The PDK used here is IHP SG13G2 with a modified .lib file: the timing, capacitance and power values were changed, while the .lef, .gds and wire RC files are unchanged. All results below are for the modified .lib, and differ from what the original PDK gives.

==> src/rtl/sec_steer_msa_burst.sv <==
// Purpose : steers a repeated Mvid symbol or one complete, double-buffered MSA burst onto the DP TX lane buses.
// Latency : 1 cycle from the decoded blanking state to the registered lane data and status.
// Backpress: none; the blanking steering state paces the burst, and MSA loads during a burst go to a shadow buffer.
//
// Ports:
//   clk, rst_n                   clock, asynchronous active-low reset
//   td_lane_count, td_vld_data   lane count code (00=1, 01=2, 11=4) and its sample strobe
//   msa_symbols, msa_vld         packed MSA image (symbol 0 in the MSBs) and its load strobe
//   blank_state                  per-lane steering state, 2 bits per lane (00 idle, 01 Mvid, 10 MSA)
//   sec_lane_data, sec_lane_vld  steered symbols (lane k at bits [SYMB_W*(k+1)-1:SYMB_W*k]) and their valid
//   msa_busy, msa_done, msa_abort  burst status; done and abort are single-cycle pulses
module sec_steer_msa_burst #(
    parameter int MAX_LANES = 4,
    parameter int SYMB_W    = 8,
    parameter int NUM_SYMB  = 36,
    parameter int MVID_IDX  = 2
) (
    input  logic                          clk,
    input  logic                          rst_n,
    input  logic [1:0]                    td_lane_count,
    input  logic                          td_vld_data,
    input  logic [NUM_SYMB*SYMB_W-1:0]    msa_symbols,
    input  logic                          msa_vld,
    input  logic [MAX_LANES*2-1:0]        blank_state,
    output logic [MAX_LANES*SYMB_W-1:0]   sec_lane_data,
    output logic                          sec_lane_vld,
    output logic                          msa_busy,
    output logic                          msa_done,
    output logic                          msa_abort
);

    localparam int B  = NUM_SYMB / MAX_LANES;   // symbols per lane block
    localparam int CW = $clog2(NUM_SYMB + 1);
    localparam int DW = NUM_SYMB * SYMB_W;
    localparam int LW = MAX_LANES * SYMB_W;

    typedef enum logic [1:0] {S_IDLE, S_MVID, S_SEND, S_HOLD} state_t;

    state_t          state_q;
    logic [DW-1:0]   active_q;
    logic [DW-1:0]   shadow_q;
    logic            pending_q;
    logic [1:0]      lane_cnt_q;
    logic [2:0]      burst_l_q;
    logic [CW-1:0]   cnt_q;

    logic [2:0]      cur_l;
    logic            l_ok;
    logic            same;
    logic [1:0]      dec;
    logic [2:0]      beat_l;
    logic [CW-1:0]   beat_t;
    logic [LW-1:0]   beat_dat;
    logic [LW-1:0]   mvid_dat;
    logic            is_last;
    logic            send_exit;
    int              idx;

    function automatic logic [2:0] lanes_of(input logic [1:0] code);
        case (code)
            2'b00:   lanes_of = 3'd1;
            2'b01:   lanes_of = 3'd2;
            2'b11:   lanes_of = 3'd4;
            default: lanes_of = 3'd0;
        endcase
    endfunction

    function automatic logic [CW-1:0] last_beat(input logic [2:0] l);
        case (l)
            3'd1:    last_beat = CW'(NUM_SYMB - 1);
            3'd2:    last_beat = CW'(NUM_SYMB / 2 - 1);
            default: last_beat = CW'(NUM_SYMB / 4 - 1);
        endcase
    endfunction

    // Decoded steering state: only lanes below the current lane count vote,
    // and any disagreement, reserved code or illegal lane count means idle.
    always_comb begin
        cur_l = lanes_of(lane_cnt_q);
        l_ok  = (cur_l != 3'd0) && (int'(cur_l) <= MAX_LANES);
        same  = 1'b1;
        for (int k = 1; k < MAX_LANES; k++) begin
            if (k < int'(cur_l) && blank_state[2*k +: 2] != blank_state[1:0]) begin
                same = 1'b0;
            end
        end
        dec = 2'b00;
        if (l_ok && same && blank_state[1:0] != 2'b11) begin
            dec = blank_state[1:0];
        end
    end

    // Beat selection: outside SEND this is beat 0 at the current lane count,
    // which is what gets driven on the edge that starts a burst.
    always_comb begin
        beat_l   = (state_q == S_SEND) ? burst_l_q : cur_l;
        beat_t   = (state_q == S_SEND) ? cnt_q : '0;
        beat_dat = '0;
        mvid_dat = '0;
        idx      = 0;
        for (int l = 0; l < MAX_LANES; l++) begin
            if (l < int'(beat_l)) begin
                idx = (int'(beat_t) / B) * int'(beat_l) + l;
                idx = idx * B + int'(beat_t) % B;
                if (idx < NUM_SYMB) begin
                    beat_dat[l*SYMB_W +: SYMB_W] = active_q[(NUM_SYMB-1-idx)*SYMB_W +: SYMB_W];
                end
            end
            if (l < int'(cur_l)) begin
                mvid_dat[l*SYMB_W +: SYMB_W] = active_q[(NUM_SYMB-1-MVID_IDX)*SYMB_W +: SYMB_W];
            end
        end
        is_last   = (beat_t == last_beat(beat_l));
        send_exit = (state_q == S_SEND) && ((dec != 2'b10) || is_last);
    end

    // Double buffer: loads during a burst are parked in the shadow and promoted
    // when the burst ends; a load coinciding with the exit edge is the newest and wins.
    always_ff @(posedge clk or negedge rst_n) begin
        if (!rst_n) begin
            active_q  <= '0;
            shadow_q  <= '0;
            pending_q <= 1'b0;
        end else if (state_q != S_SEND) begin
            if (msa_vld) begin
                active_q <= msa_symbols;
            end
        end else if (send_exit) begin
            if (msa_vld) begin
                active_q <= msa_symbols;
            end else if (pending_q) begin
                active_q <= shadow_q;
            end
            pending_q <= 1'b0;
        end else if (msa_vld) begin
            shadow_q  <= msa_symbols;
            pending_q <= 1'b1;
        end
    end

    always_ff @(posedge clk or negedge rst_n) begin
        if (!rst_n) begin
            state_q       <= S_IDLE;
            lane_cnt_q    <= 2'b00;
            burst_l_q     <= 3'd0;
            cnt_q         <= '0;
            sec_lane_data <= '0;
            sec_lane_vld  <= 1'b0;
            msa_busy      <= 1'b0;
            msa_done      <= 1'b0;
            msa_abort     <= 1'b0;
        end else begin
            if (td_vld_data) begin
                lane_cnt_q <= td_lane_count;
            end
            msa_done  <= 1'b0;
            msa_abort <= 1'b0;
            if (dec == 2'b10 && state_q != S_HOLD) begin
                // Start or continue a burst.
                sec_lane_data <= beat_dat;
                sec_lane_vld  <= 1'b1;
                msa_busy      <= 1'b1;
                if (state_q != S_SEND) begin
                    burst_l_q <= cur_l;
                end
                if (is_last) begin
                    msa_done <= 1'b1;
                    cnt_q    <= '0;
                    state_q  <= S_HOLD;
                end else begin
                    cnt_q   <= beat_t + 1'b1;
                    state_q <= S_SEND;
                end
            end else if (state_q == S_SEND) begin
                // Steering left MSA before the final beat.
                msa_abort     <= 1'b1;
                sec_lane_data <= '0;
                sec_lane_vld  <= 1'b0;
                msa_busy      <= 1'b0;
                cnt_q         <= '0;
                state_q       <= (dec == 2'b01) ? S_MVID : S_IDLE;
            end else if (dec == 2'b10) begin
                // HOLD: one burst per blanking entry.
                sec_lane_data <= '0;
                sec_lane_vld  <= 1'b0;
                msa_busy      <= 1'b0;
            end else if (dec == 2'b01) begin
                sec_lane_data <= mvid_dat;
                sec_lane_vld  <= 1'b1;
                msa_busy      <= 1'b0;
                state_q       <= S_MVID;
            end else begin
                sec_lane_data <= '0;
                sec_lane_vld  <= 1'b0;
                msa_busy      <= 1'b0;
                state_q       <= S_IDLE;
            end
        end
    end

endmodule
==> config.mk <==
export PLATFORM = ihp-sg13g2
export DESIGN_NAME = sec_steer_msa_burst
export DESIGN_NICKNAME = d
export VERILOG_FILES = /design/src/rtl/sec_steer_msa_burst.sv
export SDC_FILE = /design/constraint.sdc
export NUM_CORES = 2
export LEC_CHECK = 0
export ABC_AREA = 1
export BUFFER_PORTS_ARGS = -buffer_cell sg13g2_buf_4
export CORE_ASPECT_RATIO = 0.75
export CORE_MARGIN = 35
export CORE_UTILIZATION = 45
export DETAILED_ROUTE_END_ITERATION = 8
export GPL_ROUTABILITY_DRIVEN = 0
export LIB_FILES = /design/modified/sg13g2_stdcell_typ_1p20V_25C.lib
export PLACE_DENSITY = 0.67
export SYNTH_ARGS = -nofsm -noshare
export SYNTH_HDL_FRONTEND = slang
export SYNTH_SLANG_ARGS = --single-unit
export TNS_END_PERCENT = 1
==> constraint.sdc <==
create_clock -name clk -period 5.4 [get_ports clk]
set_input_delay 0.81 -clock clk [delete_from_list [all_inputs] [get_ports clk]]
set_output_delay 0.81 -clock clk [all_outputs]
set_load 0.005 [all_outputs]
==> ihp-sg13g2_excerpts/config.mk <==
# Some lines of ihp-sg13g2/config.mk
# The design's config.mk overrides what is set with ?=.
export DONT_USE_CELLS += \
sg13g2_lgcp_1 \
sg13g2_sighold \
sg13g2_slgcp_1 \
sg13g2_dfrbp_2
export CORE_MARGIN ?= 17.5
export PLACE_DENSITY ?= 0.65
export MIN_ROUTING_LAYER    ?= Metal2
export MAX_ROUTING_LAYER    ?= Metal5
==> ihp-sg13g2_excerpts/tech.lef <==
# Some lines of ihp-sg13g2/lef/sg13g2_tech.lef
LAYER Metal2
  TYPE ROUTING ;
  DIRECTION VERTICAL ;
  PITCH 0.48 ;
  WIDTH 0.20 ;
END Metal2
LAYER Metal3
  TYPE ROUTING ;
  DIRECTION HORIZONTAL ;
  PITCH 0.42 ;
  WIDTH 0.20 ;
END Metal3
LAYER Metal4
  TYPE ROUTING ;
  DIRECTION VERTICAL ;
  PITCH 0.48 ;
  WIDTH 0.20 ;
END Metal4
LAYER Metal5
  TYPE ROUTING ;
  DIRECTION HORIZONTAL ;
  PITCH 0.42 ;
  WIDTH 0.20 ;
END Metal5
# Some lines of ihp-sg13g2/lef/sg13g2_stdcell.lef
SITE CoreSite
  CLASS CORE ;
  SIZE 0.48 BY 3.78 ;
END CoreSite
==> ihp-sg13g2_excerpts/setRC.tcl <==
# Some lines of ihp-sg13g2/setRC.tcl
# kohm/um and pF/um, for estimates until the routed wires are extracted.
set_layer_rc -layer Metal2 -resistance 2.53519E-03 -capacitance 1.69121E-04
set_layer_rc -layer Metal3 -resistance 1.54329E-03 -capacitance 1.82832E-04
set_layer_rc -layer Metal4 -resistance 6.31424E-04 -capacitance 1.66454E-04
set_layer_rc -layer Metal5 -resistance 6.84051E-04 -capacitance 8.57431E-05
set_wire_rc -signal -resistance 2.07259E-03 -capacitance 1.73072E-04
set_wire_rc -clock -resistance 2.48603E-03 -capacitance 1.44812E-04
==> ihp-sg13g2_excerpts/modified/cells.lib <==
/* Modified .lib (not the original IHP SG13G2 values) */
/* An excerpt, not the whole library; the values are the modified ones that the flow read. Cells:
   for some kinds of gate, the type with the most total area after synthesis. It also covers part of
   the worst setup path after synthesis. Delay tables are given for some arcs of that path, cut to
   the rows and columns near its slews and loads. Where several tables fit an arc's edges, the
   slowest sets its delay; tables that set no delay on this path are left out. Further tables are
   examples, with their first few index points only. Other cells, attributes and tables are omitted.
   */
/* /design/modified/sg13g2_stdcell_typ_1p20V_25C.lib (modified) */
library (sg13g2_stdcell_typ_1p20V_25C) {
  delay_model : table_lookup;
  capacitive_load_unit (1,pf);
  leakage_power_unit : "1pW";
  time_unit : "1ns";
  voltage_unit : "1V";
  nom_voltage : 1.2;
  power_lut_template (POWER_7x7ds1) {
    variable_1 : input_transition_time;
    variable_2 : total_output_net_capacitance;
  }
  lu_table_template (TIMING_DELAY_7x7ds1) {
    variable_1 : input_net_transition;
    variable_2 : total_output_net_capacitance;
  }
  power_lut_template (passive_POWER_7x1ds1) {
    variable_1 : input_transition_time;
  }
  cell (sg13g2_a21oi_1) {
    area : 9.072;
    cell_leakage_power : 186.598;
    pin (Y) {
      direction : "output";
      function : "!((A1*A2)+B1)";
      max_capacitance : 0.3;
      timing () {
        related_pin : "A1";
        timing_sense : negative_unate;
        timing_type : combinational;
        cell_fall (TIMING_DELAY_7x7ds1) {
          index_1 ("0.0186, 0.0966");
          index_2 ("0.001, 0.0234");
          values ( \
            "0.0608103, 0.206787", \
            "0.105694, 0.271482" \
          );
        }
      }
    }
    pin (A1) {
      direction : "input";
      capacitance : 0.00253169;
      rise_capacitance : 0.00250817;
      fall_capacitance : 0.00255521;
    }
    pin (A2) {
      direction : "input";
      capacitance : 0.00256157;
      rise_capacitance : 0.00260049;
      fall_capacitance : 0.00252265;
    }
    pin (B1) {
      direction : "input";
      capacitance : 0.00241776;
      rise_capacitance : 0.00247699;
      fall_capacitance : 0.00235854;
    }
  }
  cell (sg13g2_and2_1) {
    area : 9.072;
    cell_leakage_power : 158.251;
    pin (X) {
      direction : "output";
      function : "(A*B)";
      max_capacitance : 0.3;
      timing () {
        related_pin : "A";
        timing_sense : positive_unate;
        timing_type : combinational;
        cell_rise (TIMING_DELAY_7x7ds1) {
          index_1 ("0.0186, 0.0966, 0.174");
          index_2 ("0.001, 0.0234, 0.039");
          values ( \
            "0.104087, 0.212079, 0.280692", \
            "0.154625, 0.264145, 0.332639", \
            "0.187789, 0.298606, 0.367455" \
          );
        }
      }
    }
    pin (A) {
      direction : "input";
      capacitance : 0.00282224;
      rise_capacitance : 0.00282425;
      fall_capacitance : 0.00282022;
    }
    pin (B) {
      direction : "input";
      capacitance : 0.00281509;
      rise_capacitance : 0.00287434;
      fall_capacitance : 0.00275584;
    }
  }
  cell (sg13g2_buf_1) {
    area : 7.2576;
    cell_leakage_power : 159.96;
    pin (X) {
      direction : "output";
      function : "A";
      max_capacitance : 0.3;
    }
    pin (A) {
      direction : "input";
      capacitance : 0.00205968;
      rise_capacitance : 0.00208638;
      fall_capacitance : 0.00203299;
    }
  }
  cell (sg13g2_buf_4) {
    area : 14.5152;
    pin (X) {
      direction : "output";
      function : "A";
      max_capacitance : 1.2;
      timing () {
        related_pin : "A";
        timing_sense : positive_unate;
        timing_type : combinational;
        cell_rise (TIMING_DELAY_7x7ds1) {
          index_1 ("0.0186, 0.0966, 0.174");
          index_2 ("0.001, 0.0936, 0.156");
          values ( \
            "0.119049, 0.246073, 0.32003", \
            "0.189104, 0.318115, 0.391687", \
            "0.238676, 0.371841, 0.445129" \
          );
        }
      }
    }
    pin (A) {
      direction : "input";
      capacitance : 0.00336896;
      rise_capacitance : 0.00351187;
      fall_capacitance : 0.00322605;
    }
  }
  cell (sg13g2_dfrbpq_1) {
    area : 48.9888;
    cell_leakage_power : 536.042;
    pin (Q) {
      direction : "output";
      function : "IQ";
      max_capacitance : 0.3;
      timing () {
        related_pin : "CLK";
        timing_sense : non_unate;
        timing_type : rising_edge;
        cell_rise (TIMING_DELAY_7x7ds1) {
          index_1 ("0.0186, 0.0966");
          index_2 ("0.001, 0.0234");
          values ( \
            "0.162564, 0.230418", \
            "0.201638, 0.27009" \
          );
        }
      }
    }
    pin (CLK) {
      direction : "input";
      capacitance : 0.00240962;
      rise_capacitance : 0.00258333;
      fall_capacitance : 0.00220696;
      internal_power () {
        rise_power (passive_POWER_7x1ds1) {
          index_1 ("0.0186, 0.0966, 0.174");
          values ( \
            "0.0156865, 0.0151379, 0.0151754" \
          );
        }
      }
    }
    pin (D) {
      direction : "input";
      capacitance : 0.00123507;
      rise_capacitance : 0.00122629;
      fall_capacitance : 0.00124386;
    }
    pin (RESET_B) {
      direction : "input";
      capacitance : 0.00442539;
      rise_capacitance : 0.00443403;
      fall_capacitance : 0.00441819;
    }
    ff (IQ,IQN) {
      clear : "RESET_B'";
      clocked_on : "CLK";
      next_state : "D";
    }
  }
  cell (sg13g2_inv_1) {
    area : 5.4432;
    cell_leakage_power : 69.3035;
    pin (Y) {
      direction : "output";
      function : "!(A)";
      max_capacitance : 0.3;
    }
    pin (A) {
      direction : "input";
      capacitance : 0.00215059;
      rise_capacitance : 0.0021894;
      fall_capacitance : 0.00211178;
    }
  }
  cell (sg13g2_inv_4) {
    area : 10.8864;
    pin (Y) {
      direction : "output";
      function : "!(A)";
      max_capacitance : 1.2;
      timing () {
        related_pin : "A";
        timing_sense : negative_unate;
        timing_type : combinational;
        cell_fall (TIMING_DELAY_7x7ds1) {
          index_1 ("0.0186, 0.0966");
          index_2 ("0.001, 0.0936");
          values ( \
            "0.0187043, 0.0829314", \
            "0.0367773, 0.135329" \
          );
        }
      }
    }
    pin (A) {
      direction : "input";
      capacitance : 0.00841583;
      rise_capacitance : 0.00856673;
      fall_capacitance : 0.00826485;
    }
  }
  cell (sg13g2_mux2_1) {
    area : 18.144;
    cell_leakage_power : 295.607;
    pin (X) {
      direction : "output";
      function : "(!S*A0)+(S*A1)";
      max_capacitance : 0.3;
      timing () {
        related_pin : "A0";
        timing_sense : positive_unate;
        timing_type : combinational;
        cell_rise (TIMING_DELAY_7x7ds1) {
          index_1 ("0.0186, 0.0966, 0.174");
          index_2 ("0.001, 0.0234");
          values ( \
            "0.101091, 0.191455", \
            "0.146533, 0.237323", \
            "0.177456, 0.269389" \
          );
        }
      }
    }
    pin (A0) {
      direction : "input";
      capacitance : 0.00300299;
      rise_capacitance : 0.00304885;
      fall_capacitance : 0.00295713;
    }
    pin (A1) {
      direction : "input";
      capacitance : 0.00311538;
      rise_capacitance : 0.00316105;
      fall_capacitance : 0.00306971;
    }
    pin (S) {
      direction : "input";
      capacitance : 0.00545433;
      rise_capacitance : 0.00550432;
      fall_capacitance : 0.00540435;
    }
  }
  cell (sg13g2_nand2_1) {
    area : 7.2576;
    cell_leakage_power : 120.243;
    pin (Y) {
      direction : "output";
      function : "!(A*B)";
      max_capacitance : 0.3;
      internal_power () {
        related_pin : "B";
        rise_power (POWER_7x7ds1) {
          index_1 ("0.0186, 0.0966, 0.174");
          index_2 ("0.001, 0.0234, 0.039");
          values ( \
            "0.00255114, 0.0027441, 0.00271182", \
            "0.00235163, 0.00256606, 0.00257286", \
            "0.00250378, 0.00248541, 0.00253394" \
          );
        }
      }
    }
    pin (A) {
      direction : "input";
      capacitance : 0.00297251;
      rise_capacitance : 0.00301547;
      fall_capacitance : 0.00292955;
    }
    pin (B) {
      direction : "input";
      capacitance : 0.00306746;
      rise_capacitance : 0.00318891;
      fall_capacitance : 0.00294601;
    }
  }
  cell (sg13g2_nand2b_1) {
    area : 9.072;
    pin (Y) {
      direction : "output";
      function : "!(!A_N*B)";
      max_capacitance : 0.3;
      timing () {
        related_pin : "A_N";
        timing_sense : positive_unate;
        timing_type : combinational;
        cell_fall (TIMING_DELAY_7x7ds1) {
          index_1 ("0.0966, 0.174, 0.3294");
          index_2 ("0.001, 0.0234");
          values ( \
            "0.165053, 0.333187", \
            "0.199822, 0.368473", \
            "0.248213, 0.418768" \
          );
        }
      }
    }
    pin (A_N) {
      direction : "input";
      capacitance : 0.00230945;
      rise_capacitance : 0.00234026;
      fall_capacitance : 0.00227863;
    }
    pin (B) {
      direction : "input";
      capacitance : 0.00311613;
      rise_capacitance : 0.00323802;
      fall_capacitance : 0.00299425;
    }
  }
  cell (sg13g2_nor2_1) {
    area : 7.2576;
    cell_leakage_power : 75.4604;
    pin (Y) {
      direction : "output";
      function : "!(A+B)";
      max_capacitance : 0.3;
      timing () {
        related_pin : "A";
        timing_sense : negative_unate;
        timing_type : combinational;
        cell_rise (TIMING_DELAY_7x7ds1) {
          index_1 ("0.0186, 0.0966");
          index_2 ("0.001, 0.0234, 0.039");
          values ( \
            "0.0557907, 0.22998, 0.349386", \
            "0.0872621, 0.271373, 0.391181" \
          );
        }
      }
    }
    pin (A) {
      direction : "input";
      capacitance : 0.00218929;
      rise_capacitance : 0.00216877;
      fall_capacitance : 0.00220981;
    }
    pin (B) {
      direction : "input";
      capacitance : 0.00210172;
      rise_capacitance : 0.00215479;
      fall_capacitance : 0.00204864;
    }
  }
  cell (sg13g2_o21ai_1) {
    area : 9.072;
    cell_leakage_power : 164.632;
    pin (Y) {
      direction : "output";
      function : "!((A1+A2)*B1)";
      max_capacitance : 0.3;
      timing () {
        related_pin : "B1";
        timing_sense : negative_unate;
        timing_type : combinational;
        when : "(!A1 * A2)";
        cell_fall (TIMING_DELAY_7x7ds1) {
          index_1 ("0.0186, 0.0966");
          index_2 ("0.001, 0.0234");
          values ( \
            "0.0296165, 0.121658", \
            "0.0497791, 0.159958" \
          );
        }
      }
      internal_power () {
        related_pin : "B1";
        rise_power (POWER_7x7ds1) {
          index_1 ("0.0186, 0.0966");
          index_2 ("0.001, 0.0234");
          values ( \
            "0.00172614, 0.00224959", \
            "0.00156982, 0.00200902" \
          );
        }
      }
    }
    pin (A1) {
      direction : "input";
      capacitance : 0.00340527;
      rise_capacitance : 0.00349882;
      fall_capacitance : 0.00331171;
    }
    pin (A2) {
      direction : "input";
      capacitance : 0.00337401;
      rise_capacitance : 0.00356282;
      fall_capacitance : 0.0031852;
    }
    pin (B1) {
      direction : "input";
      capacitance : 0.00324173;
      rise_capacitance : 0.00333262;
      fall_capacitance : 0.00315084;
    }
  }
  cell (sg13g2_or2_1) {
    area : 9.072;
    cell_leakage_power : 164.3;
    pin (X) {
      direction : "output";
      function : "(A+B)";
      max_capacitance : 0.3;
      timing () {
        related_pin : "B";
        timing_sense : positive_unate;
        timing_type : combinational;
        cell_rise (TIMING_DELAY_7x7ds1) {
          index_1 ("0.0186, 0.0966");
          index_2 ("0.001, 0.0234, 0.039");
          values ( \
            "0.0662822, 0.149626, 0.204649", \
            "0.109683, 0.193912, 0.249122" \
          );
        }
      }
    }
    pin (A) {
      direction : "input";
      capacitance : 0.0017775;
      rise_capacitance : 0.0017707;
      fall_capacitance : 0.0017843;
    }
    pin (B) {
      direction : "input";
      capacitance : 0.00165393;
      rise_capacitance : 0.00169125;
      fall_capacitance : 0.00161659;
    }
  }
  cell (sg13g2_xnor2_1) {
    area : 14.5152;
    cell_leakage_power : 311.627;
    pin (Y) {
      direction : "output";
      function : "!(A^B)";
      max_capacitance : 0.3;
      timing () {
        related_pin : "A";
        timing_sense : positive_unate;
        timing_type : combinational;
        when : "B";
        cell_fall (TIMING_DELAY_7x7ds1) {
          index_1 ("0.0186, 0.0966");
          index_2 ("0.001, 0.0234");
          values ( \
            "0.0868555, 0.204899", \
            "0.130215, 0.248507" \
          );
        }
      }
    }
    pin (A) {
      direction : "input";
      capacitance : 0.00573423;
      rise_capacitance : 0.00576808;
      fall_capacitance : 0.00570037;
    }
    pin (B) {
      direction : "input";
      capacitance : 0.00519008;
      rise_capacitance : 0.0052118;
      fall_capacitance : 0.00516835;
    }
  }
}
(results with the modified .lib)
# Use of the excerpt's cells after synthesis
[synth_cell_usage]
columns = ["cell_type", "count", "total_area_um2"]
rows = [
  ["dfrbpq_1", 626, 30667.0],
  ["o21ai_1", 1103, 10006.4],
  ["nand2_1", 748, 5428.7],
  ["mux2_1", 287, 5207.3],
  ["nor2_1", 512, 3715.9],
  ["a21oi_1", 275, 2494.8],
  ["nand2b_1", 221, 2004.9],
  ["inv_1", 359, 1954.1],
  ["buf_1", 236, 1712.8],
  ["xnor2_1", 45, 653.2],
  ["buf_4", 42, 609.6],
  ["or2_1", 14, 127.0],
  ["inv_4", 6, 65.3],
  ["and2_1", 2, 18.1],
  ["other types (19)", 401, 4419.5],
  ["total", 4877, 69084.8],
]

# Slew, load and delay along the worst setup path after synthesis
# OpenSTA, ideal clock, no wires.
[synth_path_start]
path_kind = "register to register"
launch_clock_arrival_ns = 0.0000
[synth_arcs]
columns = ["cell_type", "arc", "edges", "input_transition_ns", "output_load_pF", "cell_delay_ns"]
rows = [
  ["dfrbpq_1", "CLK to Q", "rise to rise", 0.0000, 0.0079, 0.1742],
  ["buf_8", "A to X", "rise to rise", 0.0455, 0.0164, 0.1260],
  ["inv_4", "A to Y", "rise to fall", 0.0387, 0.0061, 0.0274],
  ["nor2_2", "B to Y", "fall to rise", 0.0168, 0.0079, 0.0686],
  ["buf_8", "A to X", "rise to rise", 0.0694, 0.0315, 0.1555],
  ["nand2_2", "A to Y", "rise to fall", 0.0526, 0.0215, 0.1495],
  ["inv_4", "A to Y", "fall to rise", 0.1374, 0.0055, 0.0460],
  ["o21ai_1", "B1 to Y", "rise to fall", 0.0379, 0.0032, 0.0442],
  ["buf_4", "A to X", "fall to fall", 0.0424, 0.0096, 0.1342],
  ["o21ai_1", "A2 to Y", "fall to rise", 0.0395, 0.0079, 0.1122],
  ["buf_8", "A to X", "rise to rise", 0.1124, 0.0117, 0.1730],
  ["nor2b_2", "A to Y", "rise to fall", 0.0404, 0.0077, 0.0462],
  ["[... 22 more ...]", "n/a", "n/a", "n/a", "n/a", "n/a"],
  ["nand2_1", "A to Y", "rise to fall", 0.0679, 0.0057, 0.1161],
  ["xnor2_1", "A to Y", "fall to fall", 0.0920, 0.0072, 0.1605],
  ["xnor2_1", "B to Y", "fall to fall", 0.0822, 0.0081, 0.1559],
  ["nand2b_1", "A_N to Y", "fall to fall", 0.1001, 0.0077, 0.2166],
  ["buf_8", "A to X", "fall to fall", 0.1183, 0.0212, 0.1922],
  ["nand2_2", "A to Y", "fall to rise", 0.0456, 0.0035, 0.0539],
  ["buf_4", "A to X", "rise to rise", 0.0473, 0.0204, 0.1716],
  ["buf_8", "A to X", "rise to rise", 0.0648, 0.0169, 0.1421],
  ["or2_1", "B to X", "rise to rise", 0.0406, 0.0025, 0.0842],
  ["a21oi_1", "A1 to Y", "rise to fall", 0.0294, 0.0022, 0.0750],
  ["nor2_1", "A to Y", "fall to rise", 0.0631, 0.0036, 0.0943],
  ["o21ai_1", "A2 to Y", "rise to fall", 0.0747, 0.0012, 0.0555],
]
[synth_path_end]
arrival_ns = 5.1047
required_ns = 5.2668
setup_slack_ns = 0.1621

(results with the modified .lib)
==> impl_metrics.yaml <==
pwr:
  p_leak_nw: 6270
  powerDensity_mw_per_mm2: 239
  vdd_drop_max_v: 0.00461
  power_mw: 19.3
finish:
  nFillCells: 8519
  final_cell_area_mm2: 0.0809
  fin_nets: 5962
  final_util: 0.532
  stdcell_count: 5660
  mostFrequentLayoutCells: "o21ai_1, nand2_1, buf_1, dfrbpq_1, nor2_1"
  drive_gt1_frac: 0.120
  diodes: 0
  final_common_cell: "o21ai_1"
  synthToLayoutAreaGrowth_pct: 17.1
synth:
  synth_seq_area_share: 0.444
  ys_warn_count: 1
  netlist_instances: 4877
  avgSynthCellArea_um2: 14.2
  synth_cell_type_count: 33
  synthFlopType: "dfrbpq_1"
  ys_seq_elements: 626
  netlist_area_mm2: 0.0691
  synth_nets: 5179
cts:
  cts_inserted_buffers: 96
  holdBufCountCts: 0
  cts_max_level: 4
  cts.path.max_buffers: 3
  cts_root_buf: "buf_16"
  cts.sinks: 626
  clock_latency_ns: 0.65
  tritoncts: "built"
  path_clk_slew_ns: 0.05
routing:
  ant_nets: 0
  viasPerCell: 6.19
  vias: 35031
  avgRoutedWirePerCell_um: 31.5
  dr.pass1.iters: 5
  route.detailed.drc: 0
  drtIter0Drc: 1868
  routed_wirelength_um: 178000
floorplanning:
  core-area_mm2: 0.152
  die_w_um: 522
  start_util: 0.454
  dieArea_mm2: 0.214
  nWellTaps: 0
  die_h_um: 409
  rows: 89
  io_pins: 338
place:
  dpl_cell_area_mm2: 0.0758
  dp.cells: 5516
  hpwl_um: 149000
  portBuffers: 337
global_routing:
  grt.total_usage: 0.105
  antenna_found_initial: 0
  globalRouteOverflowTotal: 0
  grt_pass1_vias: 34935
  grt_max_degree: 17
  grt_pass1_wl_um: 258000
setup_path:
  worstPathArrival_ns: 5.82
  crit_type: "reg -> reg"
  cp_slowest_cell: "xnor2_1"
  start_kind: "flop"
  crit_fanout: 6
  end_kind: "flop"
  cpMostUsedCell: "nor2_2"
  cp.required_ns: 5.89
  max_stage_delay_ns: 0.37
timing:
  slew_viol_final: 0
  hold_viol: 0
  min_period_over_period: 0.988
  grt_setup_unrepaired: "true"
  fin_worst_hold_slack_ns: 0.334
  tightestPinTransition_ns: 1.11
  drv_fanout: 1
  setup_viol: 0
  slew-limit-headroom: 0.558
  fmax_mhz: 187
  finalCriticalPeriod_ns: 5.33
  skew_ns: 0.0473
run_status:
  status: "finished, violations left"
  failed_checks: "max-fanout violations"
run:
  maxCapViolCount: 0
min_path:
  hold_class: "reg -> reg"
path summary, 6_finish.rpt:
path / from / to / slack (ns) / cells after the start
worst max register to register: state_q[1] / sec_lane_data[13] / 0.07 / 32
max in group asynchronous: rst_n / shadow_q[285] / 3.04 / 5
worst max-delay path: state_q[1] / sec_lane_data[13] / 0.07 / 32
worst min register to register: active_q[100] / active_q[100] / 0.33 / 2
min in group asynchronous: rst_n / shadow_q[246] / 0.78 / 2
worst min-delay path: active_q[100] / active_q[100] / 0.33 / 2
registers in the layout, summed over array words and instances (netlist names):
| register | flops |
|---|---|
| state_q | 2 |
| sec_lane_vld | 1 |
| burst_l_q | 3 |
| msa_done | 1 |
| active_q | 288 |
| pending_q | 1 |
| msa_abort | 1 |
| msa_busy | 1 |
| cnt_q | 6 |
| sec_lane_data | 32 |
| lane_cnt_q | 2 |
| shadow_q | 288 |
logic make-up after synthesis:
group | share of synthesized area
AO/OA/AOI/OAI | 0.185
XOR/XNOR | 0.0118
buffers and inverters | 0.0833
flip-flops | 0.444
multiplexers | 0.0754
AND/OR/NAND/NOR | 0.200
report_power, final:
group          switching, mW  internal (mW)
combinational           1.41           1.58
sequential             0.498           11.4
clock                   1.32           3.15
total                   3.23           16.1
final cells by class:
class / count / area [µm²] / share of cell area
Multi-Input combinational cell: 3496 / 32900 / 0.406
Inverter: 376 / 2120 / 0.0262
Timing Repair Buffer: 1064 / 10800 / 0.134
Clock buffer: 98 / 4450 / 0.0549
Sequential cell: 626 / 30700 / 0.379
repair_timing:
item                       in CTS  in global routing
gates cloned                    0                  0
resized for setup               2                 74
setup buffers                   3                 44
pin swaps                       3                 45
setup endpoints to repair      12                 32
worst max-delay path: cells and delay by family, from the launching register on:
| family | cells | cell delay (ns) |
|---|---|---|
| flip-flops | 1 | 0.20 |
| buffers and inverters | 4 | 0.60 |
| XOR/XNOR | 6 | 1.63 |
| AND/OR/NAND/NOR | 15 | 1.91 |
| AO/OA/AOI/OAI | 7 | 0.87 |
layer usage:
metal / vias to the layer above / global-route usage / routed length [µm]
Metal5: - / 0 / 137
Metal4: 26 / 0.000811 / 6520
Metal3: 933 / 0.198 / 91600
Metal2: 16083 / 0.221 / 80100
Metal1: 17989 / - / -
stage by stage:
step	setup TNS, ns	setup slack (ns)
5_1_grt	-5.80	-0.257
4_1_cts	-0.0399	-0.0311
3_5_place_dp	-0.374	-0.131
3_3_place_gp	0	0.0557
2_1_floorplan	0	0.162
6_report	0	0.0653
cell usage after synthesis, types with 45 or more instances:
cell	instances	area, µm²
o21ai_1	1103	10000
nand2_1	748	5430
dfrbpq_1	626	30700
nor2_1	512	3720
inv_1	359	1950
mux2_1	287	5210
a21oi_1	275	2490
buf_1	236	1710
nand2b_1	221	2000
nor2b_1	115	1040
buf_2	73	662
nor2_2	49	533
nor3_1	46	417
xnor2_1	45	653
No activity file was read; power rests on OpenSTA's default activity.
